## config.mk

```make
export PLATFORM = asap7
export DESIGN_NAME = tsmc_digital_1_cic
export DESIGN_NICKNAME = d
export VERILOG_FILES = /design/src/rtl/tsmc_digital_1_pkg.sv /design/src/rtl/cic_decim.sv /design/src/rtl/tsmc_digital_1_cic.sv
export SDC_FILE = /design/constraint.sdc
export NUM_CORES = 1
export LEC_CHECK = 0
export ABC_AREA = 0
export BUFFER_PORTS_ARGS = -buffer_cell BUFx2_ASAP7_75t_R
export CORE_AREA = 1.5 1.5 19.9 20.1
export CORNER = BC
export DETAILED_ROUTE_END_ITERATION = 12
export DIE_AREA = 0 0 21.4 21.6
export PLACE_DENSITY = 0.77
export SLEW_MARGIN = 40
export SYNTH_ARGS = -nofsm -noshare
export SYNTH_HDL_FRONTEND = slang
export SYNTH_SLANG_ARGS = --single-unit
```

## constraint.sdc

```tcl
# times in ps, capacitances in fF
create_clock -name CLK -period 944 [get_ports CLK]
set_input_delay 188.8 -clock CLK [delete_from_list [all_inputs] [get_ports CLK]]
set_output_delay 188.8 -clock CLK [all_outputs]
set_load 2 [all_outputs]
```

## src/rtl/tsmc_digital_1_pkg.sv

```systemverilog
// Shared widths and helpers for the interleaved-ADC CIC back-end.
// Internal accumulator width covers the worst-case R^N gain growth on the lane sum.
package tsmc_digital_1_pkg;
  localparam int IN_W     = 6;
  localparam int OFF_W    = 3;
  localparam int CIC_N    = 3;
  localparam int DEC_LOG2 = 3;
  localparam int OUT_W    = 21;
  localparam int DIFF_W   = IN_W + 1;
  localparam int LANE_W   = IN_W + 2;
  localparam int SUM_W    = IN_W + 4;
  localparam int ACC_W    = SUM_W + CIC_N * DEC_LOG2;

  typedef enum logic [1:0] {
    SRC_NONE = 2'd0,
    SRC_DFE  = 2'd1,
    SRC_TEG  = 2'd2
  } src_e;

  function automatic logic [DIFF_W-1:0] code_diff(input logic [IN_W-1:0] p,
                                                  input logic [IN_W-1:0] n);
    return {1'b0, p} - {1'b0, n};
  endfunction
endpackage

```

## src/rtl/cic_decim.sv

```systemverilog
// CIC decimator: registered source stage, integrator chain, phase counter,
// comb chain evaluated on the decimation tick, and the OUT/OUT_CLK registers.
module cic_decim
  import tsmc_digital_1_pkg::*;
(
  input  logic             i_clk,
  input  logic             i_rst_n,
  input  logic [SUM_W-1:0] i_sum,
  input  logic             i_en_div,
  output logic [OUT_W-1:0] o_out,
  output logic             o_out_clk
);

  logic [SUM_W-1:0]    r_s;
  logic [ACC_W-1:0]    r_int  [CIC_N];
  logic [ACC_W-1:0]    r_prev [CIC_N];
  logic [DEC_LOG2-1:0] r_phase;

  logic [ACC_W-1:0]    w_s_ext;
  logic [ACC_W-1:0]    w_comb [CIC_N];
  logic [DEC_LOG2-1:0] w_phase_nxt;
  logic                w_tick;

  assign w_s_ext     = {{(ACC_W-SUM_W){r_s[SUM_W-1]}}, r_s};
  assign w_tick      = i_en_div && (r_phase == '1);
  assign w_phase_nxt = i_en_div ? r_phase + 1'b1 : '0;

  always_comb begin
    for (int k = 0; k < CIC_N; k++) w_comb[k] = '0;
    w_comb[0] = r_int[CIC_N-1] - r_prev[0];
    for (int k = 1; k < CIC_N; k++) w_comb[k] = w_comb[k-1] - r_prev[k];
  end

  // OUT_CLK follows the next phase so it rises on the same edge OUT updates.
  always_ff @(posedge i_clk or negedge i_rst_n) begin
    if (!i_rst_n) begin
      r_s       <= '0;
      r_phase   <= '0;
      o_out_clk <= 1'b0;
      o_out     <= '0;
      for (int k = 0; k < CIC_N; k++) begin
        r_int[k]  <= '0;
        r_prev[k] <= '0;
      end
    end else begin
      r_s      <= i_sum;
      r_int[0] <= r_int[0] + w_s_ext;
      for (int k = 1; k < CIC_N; k++) r_int[k] <= r_int[k] + r_int[k-1];
      r_phase   <= w_phase_nxt;
      o_out_clk <= i_en_div && !w_phase_nxt[DEC_LOG2-1];
      if (w_tick) begin
        r_prev[0] <= r_int[CIC_N-1];
        for (int k = 1; k < CIC_N; k++) r_prev[k] <= w_comb[k-1];
        o_out <= {{(OUT_W-ACC_W){w_comb[CIC_N-1][ACC_W-1]}}, w_comb[CIC_N-1]};
      end
    end
  end

endmodule

```

## src/rtl/tsmc_digital_1_cic.sv

```systemverilog
// Interleaved-ADC back-end: per-lane p-n minus DC offset, 4-lane sum or
// TEG test path as source, feeding the R=8 third-order CIC decimator.
module tsmc_digital_1_cic
  import tsmc_digital_1_pkg::*;
(
  input  logic             CLK,
  input  logic             RES_N,
  input  logic [IN_W-1:0]  IN_DFE_1_p,
  input  logic [IN_W-1:0]  IN_DFE_1_n,
  input  logic [IN_W-1:0]  IN_DFE_2_p,
  input  logic [IN_W-1:0]  IN_DFE_2_n,
  input  logic [IN_W-1:0]  IN_DFE_3_p,
  input  logic [IN_W-1:0]  IN_DFE_3_n,
  input  logic [IN_W-1:0]  IN_DFE_4_p,
  input  logic [IN_W-1:0]  IN_DFE_4_n,
  input  logic [IN_W-1:0]  IN_ADC_TEG_p,
  input  logic [IN_W-1:0]  IN_ADC_TEG_n,
  input  logic [OFF_W-1:0] dc_off_adc1,
  input  logic [OFF_W-1:0] dc_off_adc2,
  input  logic [OFF_W-1:0] dc_off_adc3,
  input  logic [OFF_W-1:0] dc_off_adc4,
  input  logic             ENABLE_DFE,
  input  logic             ENABLE_ADC_TEG,
  input  logic             ENABLE_DIVIDER_DFE,
  input  logic             ENABLE_DIVIDER_ADC_TEG,
  output logic             OUT_CLK,
  output logic [OUT_W-1:0] OUT
);

  logic [IN_W-1:0]   w_p    [4];
  logic [IN_W-1:0]   w_n    [4];
  logic [OFF_W-1:0]  w_off  [4];
  logic [DIFF_W-1:0] w_d    [4];
  logic [LANE_W-1:0] w_lane [4];
  logic [SUM_W-1:0]  w_dfe_sum;
  logic [DIFF_W-1:0] w_teg_d;
  logic [SUM_W-1:0]  w_sum;
  logic              w_en_div;
  src_e              w_src;

  assign w_p[0] = IN_DFE_1_p;  assign w_n[0] = IN_DFE_1_n;  assign w_off[0] = dc_off_adc1;
  assign w_p[1] = IN_DFE_2_p;  assign w_n[1] = IN_DFE_2_n;  assign w_off[1] = dc_off_adc2;
  assign w_p[2] = IN_DFE_3_p;  assign w_n[2] = IN_DFE_3_n;  assign w_off[2] = dc_off_adc3;
  assign w_p[3] = IN_DFE_4_p;  assign w_n[3] = IN_DFE_4_n;  assign w_off[3] = dc_off_adc4;

  always_comb begin
    w_dfe_sum = '0;
    for (int k = 0; k < 4; k++) begin
      w_d[k]    = code_diff(w_p[k], w_n[k]);
      w_lane[k] = {w_d[k][DIFF_W-1], w_d[k]} - {{(LANE_W-OFF_W){1'b0}}, w_off[k]};
      w_dfe_sum = w_dfe_sum + {{(SUM_W-LANE_W){w_lane[k][LANE_W-1]}}, w_lane[k]};
    end
  end

  assign w_teg_d = code_diff(IN_ADC_TEG_p, IN_ADC_TEG_n);

  // The TEG path stands in for all four lanes, hence the x4 scaling.
  always_comb begin
    w_src = ENABLE_ADC_TEG ? SRC_TEG : (ENABLE_DFE ? SRC_DFE : SRC_NONE);
    w_sum = '0;
    case (w_src)
      SRC_TEG: w_sum = {w_teg_d[DIFF_W-1], w_teg_d, 2'b00};
      SRC_DFE: w_sum = w_dfe_sum;
      default: w_sum = '0;
    endcase
    w_en_div = (w_src == SRC_TEG) ? ENABLE_DIVIDER_ADC_TEG : ENABLE_DIVIDER_DFE;
  end

  cic_decim u_cic_decim (
    .i_clk     (CLK),
    .i_rst_n   (RES_N),
    .i_sum     (w_sum),
    .i_en_div  (w_en_div),
    .o_out     (OUT),
    .o_out_clk (OUT_CLK)
  );

endmodule

```

==> key figures, run 1 <==
Clock tree
  • Cts hold-fix bufs: 0
  • CTS tree: built
  • Root Driver: BUFx4
  • Skew-Pair Late Insertion Delay: 64 ps
  • CTS Buffer Depth: 2
  • CTS resizes: 0
  • # Post-CTS Setup Buffers: 0
  • Clock Sinks: 147
  • CTS Buf Count: 17
  • Worst-path clk slew: 13 ps
  • H-tree levels: 4

Critical path
  • Buffers & Inverters on Critical Path: 4
  • Kind of critical path: primary input to register
  • Critical-path cell list: BUFx2, INVx1, AND2x2, FAx1, FAx1, INVx1, FAx1, INVx1, FAx1, FAx1, NAND2x1, FAx1, FAx1, MAJx2, MAJx2, MAJx2, MAJx2, XNOR2x2, XNOR2x2, AO21x1
  • CP max FO: 2
  • WP data required: 990 ps
  • Delay-heaviest family, CP: adder cells
  • Slowest-stage cell, CP: FAx1
  • Critical Path Most Common Cell: FAx1
  • Crit path DAT: 711 ps
  • Worst Setup End Kind: register
  • Critical path launch point type: primary input
  • Max incr delay on CP: 58 ps

Detailed routing
  • M3 WL: 1501 um
  • DRC errors left: 0
  • Via count: 11,217
  • Wl on M2: 976 um
  • Via density: 6.689
  • DR iter-0 viols: 207
  • Drt first pass iters: 4
  • Detail Route Antenna Nets: 0
  • M4 WL: 243 um
  • Wire per inst: 1.655 um
  • Drt total wl: 2775 um

Floorplanning
  • Initial Util: 54.31%
  • Total I/O pin count: 100
  • Rows: 68
  • Core Box Area: 337.1 um^2
  • DIE HEIGHT: 21.60 um
  • Area of the die: 462.2 um^2
  • Die width: 21.40 um

Layout
  • Area of the multi-input gates: 114.2 um^2
  • FF+latch area: 55.72 um^2
  • Antenna Cells: 0
  • Final nets: 1,671
  • Most frequent cells in the layout: INVx1 (199), DFFASRHQNx1 (147), TIEHIx1 (147), XNOR2x2 (118), MAJx2 (104)
  • Fillers: 1,701
  • Most common cell after layout, fill and taps aside: INVx1
  • Layout area overhead: 11.13%
  • Final core utilization: 60.35%
  • Share of cells above drive strength 1: 43.41%

Logic synthesis
  • Yosys top cell by area: DFFASRHQNx1
  • Asr flop ratio synth: 100.0%
  • Synth top area share: 30.44%
  • Synth Register Bits: 147
  • Top_reg_cell synth: DFFASRHQNx1
  • Gate count after technology mapping: 1,313
  • Mapped cell area: 183.1 um^2
  • Synth unique cells: 47
  • Syn_area_per_cell: 0.1394 um^2
  • Sequential-to-total area share from yosys stat: 30.44%
  • Yosys warnings: 1
  • Synth area leaders: DFFASRHQNx1 (30%), XNOR2x2 (10%), MAJx2 (7.5%)

STA
  • Final Hold Fails: 0
  • Worst hold margin: 38.25 ps
  • RSZ-0062 raised after global routing: no
  • Final min period: 664.1 ps
  • Worst slew pin tran: 137.4 ps
  • Period utilization: 70.35%
  • Slew HR: 57.05%
  • Setup violators final: 0
  • Fmax: 1506 MHz
  • Setup Skew: 4.349 ps
  • Setup TNS Final: 0 ps
  • Final Slew Violations: 0

Run status
  • Status: completed

Place
  • Port-buffer cells: 99
  • GP Congestion: 0.5702
  • Final HPWL DP: 2228 um

Global routing
  • Largest net degree at the start of global routing: 116
  • Gr usage total: 7.565%
  • First-pass GRT wire length: 4749 um
  • Global route overflow: 0
  • Vias in the first global route: 10,981

Worst hold path
  • Hold Path Class: register to register

Run
  • Maxcap violations: 0
-- kinds of logic (layout without fill, tap and decap cells) --
| kind of cell | count (synthesis) | count (layout) | share of synthesized area, % |
|---|---|---|---|
| other cells | 1 | 147 | 0.02389 |
| compound gates | 242 | 242 | 15.47 |
| flops | 147 | 147 | 30.44 |
| xor+xnor | 203 | 203 | 17.82 |
| buf+inv | 258 | 340 | 7.192 |
| fa+ha+maj | 169 | 169 | 14.70 |
| simple gates | 293 | 293 | 14.36 |
-- stage by stage --
stage	cell area, um^2	worst slack [ps]	std cells
6_report	203.4	279.9	1677
5_1_grt	203.4	260.2	1677
4_1_cts	202.8	280.7	1675
3_5_place_dp	197.4	216.1	1643
3_3_place_gp	196.7	228.3	1640
2_1_floorplan	189.5	261.5	1459
-- metal layers --
layer,track usage (%),vias up,part of all wire [%]
M1,-,4414,-
M4,3.041,55,8.8
M6,0,0,0
M3,17.02,399,54
M7,0,-,0
M5,1.572,0,2.0
M2,14.98,6349,35
-- state kept, by name (all words and copies together), names as in the netlist --
register,flops
u_cic_decim.r_int,57
u_cic_decim.o_out,19
u_cic_decim.r_prev,57
u_cic_decim.r_s,10
u_cic_decim.r_phase,3
u_cic_decim.o_out_clk,1
-- worst paths after layout --
kind / startpoint / slack (ps) / to / cells past startpoint
min: u_cic_decim.o_out[9]$_DFFE_PN0P_ / 38 / u_cic_decim.o_out[9]$_DFFE_PN0P_ / 1
max in group asynchronous: RES_N / 697 / u_cic_decim.r_prev[21]$_DFFE_PN0P_ / 4
min reg2reg: u_cic_decim.o_out[9]$_DFFE_PN0P_ / 38 / u_cic_decim.o_out[9]$_DFFE_PN0P_ / 1
max reg2reg: u_cic_decim.r_int[0]$_DFF_PN0_ / 341 / u_cic_decim.o_out[18]$_DFFE_PN0P_ / 23
min in group asynchronous: RES_N / 129 / u_cic_decim.r_int[55]$_DFF_PN0_ / 1
max: IN_DFE_2_p[0] / 280 / u_cic_decim.r_s[8]$_DFF_PN0_ / 20
-- layout make-up --
cell class | count | area share (%)
Clock inverter | 12 | 0.7740
Inverter | 202 | 4.364
Clock buffer | 20 | 1.863
Tie cell | 147 | 3.160
Sequential cell | 147 | 27.39
Multi-Input combinational cell | 907 | 56.13
Timing Repair Buffer | 106 | 4.372
Tap cell | 136 | 1.949
-- cell usage after synthesis, types with 4 or more instances --
cell,count
OR4x1,13
BUFx2,52
AND3x1,26
MAJx2,104
AOI22x1,4
NAND2x1,63
AO22x1,12
NOR2x1,26
OA211x2,28
FAx1,65
AOI21x1,8
OR2x2,27
XOR2x2,81
AND2x2,87
OAI21x1,17
OR3x1,38
XNOR2x2,118
INVx1,199
AO32x1,6
AND4x1,6
AO221x1,6
AO31x2,9
AO21x1,71
OA21x2,58
DFFASRHQNx1,147
XNOR2x1,4
Power of run 1 is not shown: default switching activity piles up to over one toggle a cycle in this logic, so the estimate is an artifact.
==> run 2: changes to the inputs <==
Settings changed: ABC_AREA 0 to 1, CORE_AREA 1.5 1.5 19.9 20.1 to 1.5 1.5 21.1 21.3, DIE_AREA 0 0 21.4 21.6 to 0 0 22.6 22.8.
Clock period 944 ps to 673 ps, I/O delays scaled along.
==> run 2 against run 1 <==
  * Global-route usage rose by 0.46 points
  * Synthesized cell count up 27%
  * Register-to-register slack got worse by 200 ps
  * Sequential share of layout area down 3.1 points
  * Cell area up 13%
  * Non-clock buffer count down 3
  * Cell count up 23%
  * Setup slack lost 190 ps
  * Area after synthesis up 14%
  * Critical endpoint is now u_cic_decim.r_s[9]$_DFF_PN0_
  * Largest cell class unchanged
==> key figures, run 2 <==
Floorplanning
  • Initial Util: 54.80%
  • Rows: 72
  • Core Box Area: 380.0 um^2
  • Die width: 22.60 um
  • Area of the die: 515.3 um^2
  • Total I/O pin count: 100
  • DIE HEIGHT: 22.80 um

Clock tree
  • Clock Sinks: 147
  • Skew-Pair Late Insertion Delay: 65 ps
  • Worst-path clk slew: 13 ps
  • Root Driver: BUFx4
  • CTS resizes: 0
  • H-tree levels: 4
  • # Post-CTS Setup Buffers: 0
  • CTS tree: built
  • CTS Buffer Depth: 2
  • Cts hold-fix bufs: 0
  • CTS Buf Count: 17

Logic synthesis
  • Sequential-to-total area share from yosys stat: 26.76%
  • Synth area leaders: DFFASRHQNx1 (27%), XOR2x2 (9.2%), NOR2x1 (8.9%)
  • Commonest cells in the netlist: INVx1 (335), NOR2x1 (212), NAND2x1 (148)
  • Synth top area share: 26.76%
  • Yosys top cell by area: DFFASRHQNx1
  • Gate count after technology mapping: 1,674
  • Yosys warnings: 1
  • Top_reg_cell synth: DFFASRHQNx1
  • Synth Register Bits: 147
  • Asr flop ratio synth: 100.0%
  • Mapped cell area: 208.2 um^2
  • Count leader, synth: INVx1
  • Synth unique cells: 38
  • Syn_area_per_cell: 0.1244 um^2

Place
  • Cells after DPL: 2,035
  • GP Congestion: 0.5768
  • Port-buffer cells: 99
  • Place WS: 20.31 ps
  • Final HPWL DP: 2744 um

Critical path
  • Reg2reg setup slack: 139 ps
  • Delay-heaviest family, CP: adder cells
  • Worst flop-to-flop path endpoint: u_cic_decim.o_out[18]$_DFFE_PN0P_
  • Max incr delay on CP: 58 ps
  • CP max FO: 3
  • Kind of critical path: primary input to register
  • Reg2Reg Depth: 23
  • Critical Path Most Common Cell: INVx1
  • Worst Setup End Kind: register
  • Slowest-stage cell, CP: FAx1
  • Critical path launch point type: primary input
  • Worst r2r src: u_cic_decim.r_int[0]$_DFF_PN0_
  • Crit path DAT: 644 ps
  • WP data required: 729 ps
  • Buffers & Inverters on Critical Path: 9

Detailed routing
  • Via density: 6.411
  • DRC errors left: 0
  • Detail Route Antenna Nets: 0
  • Drt total wl: 3274 um
  • Drt first pass iters: 4
  • Via count: 13,245
  • Wire per inst: 1.585 um
  • DR iter-0 viols: 189

Layout
  • FF+latch area: 55.72 um^2
  • Layout area overhead: 10.09%
  • Area of the multi-input gates: 134.4 um^2
  • Layout Cells excl Fill: 2,066
  • Fillers: 2,072
  • Biggest regs: u_cic_decim.r_int: 57 flops, u_cic_decim.r_prev: 57 flops, u_cic_decim.o_out: 19 flops
  • Share of cells above drive strength 1: 22.37%
  • Antenna Cells: 0
  • Final nets: 2,053
  • Most common cell after layout, fill and taps aside: INVx1
  • Most frequent cells in the layout: INVx1 (335), NOR2x1 (211), NAND2x1 (148), DFFASRHQNx1 (147), TIEHIx1 (147)

Global routing
  • Vias in the first global route: 13,045
  • Gr usage total: 8.021%
  • First-pass GRT wire length: 5693 um
  • Largest net degree at the start of global routing: 111
  • Global route overflow: 0

STA
  • Period utilization: 87.38%
  • Fmax: 1700 MHz
  • Setup TNS Final: 0 ps
  • Setup violators final: 0
  • Final Slew Violations: 0
  • Slew HR: 44.41%
  • Worst setup margin: 84.91 ps
  • Final min period: 588.1 ps
  • RSZ-0062 raised after global routing: no
  • Setup Skew: 5.147 ps
  • Final Hold Fails: 0
  • Worst slew pin tran: 177.9 ps

Run status
  • Status: completed

Worst hold path
  • Hold endpoint: u_cic_decim.r_prev[56]$_DFFE_PN0P_
  • Hold Path Class: register to register
  • Worst hold path depth: 1
  • Min-Delay Startpoint: u_cic_decim.r_int[18]$_DFF_PN0_

Run
  • Maxcap violations: 0
run 2: cell families (layout without fill, tap and decap cells):
kind of cell	Yosys count	after routing	synth area share (%)
other cells	1	147	0.02101
buf+inv	377	479	8.682
fa+ha+maj	79	79	7.254
simple gates	494	494	23.09
compound gates	414	414	21.69
xor+xnor	162	162	12.51
flops	147	147	26.76
run 2: final cells by class:
type	count	area share, %
clock buffers	20	1.749
repair buffers	103	3.333
clock inverters	11	0.6551
inverters	345	6.672
tie cells	147	2.805
well taps	144	1.832
multi-input cells	1149	58.65
flip-flops and latches	147	24.31
run 2: metrics by stage:
step           cell area [um^2]  utilization (%)  hold slack, ps
3_5_place_dp              223.7            58.87           46.09
3_3_place_gp              223.7            58.87           44.71
5_1_grt                   229.2            60.32           44.85
2_1_floorplan             214.6                -           43.34
6_report                  229.2            60.32           43.75
4_1_cts                   229.2            60.32           42.98
run 2: worst max path at each step:
| stage | to | cells past startpoint | slack (ps) | startpoint |
|---|---|---|---|---|
| after floorplan | u_cic_decim.r_s[9]$_DFF_PN0_ | 25 | 67 | IN_DFE_1_n[0] |
| after global placement | u_cic_decim.r_s[9]$_DFF_PN0_ | 26 | 30 | IN_DFE_1_n[0] |
| after detailed placement | u_cic_decim.r_s[9]$_DFF_PN0_ | 26 | 20 | IN_DFE_1_n[0] |
| after CTS | u_cic_decim.r_s[9]$_DFF_PN0_ | 26 | 84 | IN_DFE_1_n[0] |
| after global routing | u_cic_decim.r_s[9]$_DFF_PN0_ | 26 | 60 | IN_DFE_1_n[0] |
| final | u_cic_decim.r_s[9]$_DFF_PN0_ | 26 | 85 | IN_DFE_1_n[0] |
run 2: per-layer routing:
layer,track usage [%],wire [um]
M6,0,0
M7,0,0
M4,2.500,235
M2,16.49,1161
M3,17.88,1784
M5,1.915,92
Power of run 2 is left out for the same reason.
==> run 3: changes to the inputs <==
Settings changed: RECOVER_POWER set to 25.
==> run 3 against run 2 <==
  * The flow now finishes with violations (max-capacitance violations, max-slew violations)
  * Fmax unchanged
  * Global-route usage unchanged
  * Non-clock buffer count unchanged
  * Critical path type unchanged
==> key figures, run 3 (synthesis gave the netlist of run 2 again) <==
Critical path
  • Kind of critical path: primary input to register
  • Critical Path Most Common Cell: INVx1
  • Critical path launch point type: primary input
  • Crit path DAT: 644 ps
  • Worst Setup End Kind: register
  • WP data required: 729 ps
  • Slowest-stage cell, CP: FAx1
  • Max incr delay on CP: 58 ps
  • CP max FO: 3

Global routing
  • Largest net degree at the start of global routing: 111
  • First-pass GRT wire length: 5693 um
  • Vias in the first global route: 13,045
  • Gr usage total: 8.021%
  • Global route overflow: 0

Floorplanning
  • Initial Util: 54.80%
  • Core Box Area: 380.0 um^2
  • Rows: 72
  • DIE HEIGHT: 22.80 um
  • Total I/O pin count: 100
  • Area of the die: 515.3 um^2
  • Die width: 22.60 um

Layout
  • Final nets: 2,053
  • Antenna Cells: 0
  • Most frequent cells in the layout: INVx1 (335), NOR2x1 (211), NAND2x1 (148), DFFASRHQNx1 (147), TIEHIx1 (147)
  • Layout area overhead: 10.05%
  • Post-Layout Inst Area: 229.2 um^2
  • Share of cells above drive strength 1: 22.37%
  • Most common cell after layout, fill and taps aside: INVx1
  • Layout Cells excl Fill: 2,066
  • Biggest regs: u_cic_decim.r_int: 57 flops, u_cic_decim.r_prev: 57 flops, u_cic_decim.o_out: 19 flops

Detailed routing
  • Via count: 13,242
  • Via density: 6.409
  • Wl on M2: 1162 um
  • DR iter-0 viols: 182
  • Drt total wl: 3274 um
  • Drt first pass iters: 4
  • M4 WL: 235 um
  • M3 WL: 1784 um
  • Wire per inst: 1.585 um
  • DRC errors left: 0
  • Detail Route Antenna Nets: 0

STA
  • Setup violators final: 0
  • Worst setup margin: 84.91 ps
  • Setup TNS Final: 0 ps
  • Final min period: 588.1 ps
  • RSZ-0062 raised after global routing: no
  • Final Hold Fails: 0
  • Fmax: 1700 MHz
  • Worst slew pin tran: 378.2 ps
  • Final Slew Violations: 111
  • Setup Skew: 5.147 ps
  • Slew HR: -18.18%
  • Period utilization: 87.38%

Clock tree
  • CTS resizes: 0
  • Root Driver: BUFx4
  • H-tree levels: 4
  • CTS tree: built
  • Cts hold-fix bufs: 0
  • CTS Buf Count: 17
  • CTS Buffer Depth: 2
  • # Post-CTS Setup Buffers: 0
  • Clock Sinks: 147
  • Skew-Pair Late Insertion Delay: 65 ps
  • Worst-path clk slew: 13 ps

Place
  • Place WS: 20.31 ps
  • Port-buffer cells: 99
  • GP Congestion: 0.5768
  • Cells after DPL: 2,035
  • Post-place instance area: 223.7 um^2
  • Final HPWL DP: 2744 um

Run
  • Maxcap violations: 1

Worst hold path
  • Hold Path Class: register to register

Run status
  • Violated checks: max-capacitance violations, max-slew violations
  • Status: complete, but fails checks
-- run 3: cell count changes in the layout (fill, tap and decap cells not counted) --
| cell | before | now |
|---|---|---|
| BUFx2 | 98 | 100 |
| BUFx3 | 4 | 3 |
| BUFx6f | 1 | 0 |
-- run 3: path summary, 6_finish.rpt --
| kind | startpoint | to | slack (ps) | cells past startpoint |
|---|---|---|---|---|
| setup / recovery | IN_DFE_1_n[0] | u_cic_decim.r_s[9]$_DFF_PN0_ | 85 | 26 |
| hold / removal | u_cic_decim.r_int[18]$_DFF_PN0_ | u_cic_decim.r_prev[56]$_DFFE_PN0P_ | 44 | 1 |
| setup reg to reg | u_cic_decim.r_int[0]$_DFF_PN0_ | u_cic_decim.o_out[18]$_DFFE_PN0P_ | 139 | 23 |
| hold reg to reg | u_cic_decim.r_int[18]$_DFF_PN0_ | u_cic_decim.r_prev[56]$_DFFE_PN0P_ | 44 | 1 |
| max in group asynchronous | RES_N | u_cic_decim.o_out[1]$_DFFE_PN0P_ | 379 | 2 |
| min in group asynchronous | RES_N | u_cic_decim.r_phase[0]$_DFF_PN0_ | 84 | 1 |
-- run 3: layout make-up --
cell class | instances | area, um^2
Tie cell | 147 | 6.430
Clock inverter | 11 | 1.502
Multi-Input combinational cell | 1149 | 134.4
Tap cell | 144 | 4.199
Inverter | 345 | 15.29
Fill cell | 2070 | 150.9
Timing Repair Buffer | 103 | 7.552
Sequential cell | 147 | 55.72
Clock buffer | 20 | 4.010
-- run 3: layer usage --
metal / vias up / GRT usage [%] / share of wire, %
M7: - / 0 / 0
M5: 0 / 1.915 / 2.8
M4: 86 / 2.500 / 7.2
M1: 5381 / - / -
M6: 0 / 0 / 0
M2: 7357 / 16.49 / 35
M3: 418 / 17.88 / 54
-- run 3: through the flow --
step                hold WS, ps  utilization, %
floorplan                 43.34               -
global placement          44.71           58.87
detailed placement        46.09           58.87
CTS                       42.98           60.32
global route              44.85           60.30
finish                    43.75           60.30
-- run 3: critical path, delay by kind of cell --
family | cells | cell delay, ps
adder cells (fa/ha/maj) | 7 | 233
AO/OA/AOI/OAI | 6 | 110
buffers and inverters | 9 | 108
AND/OR/NAND/NOR | 4 | 56
Power of run 3 is left out for the same reason.
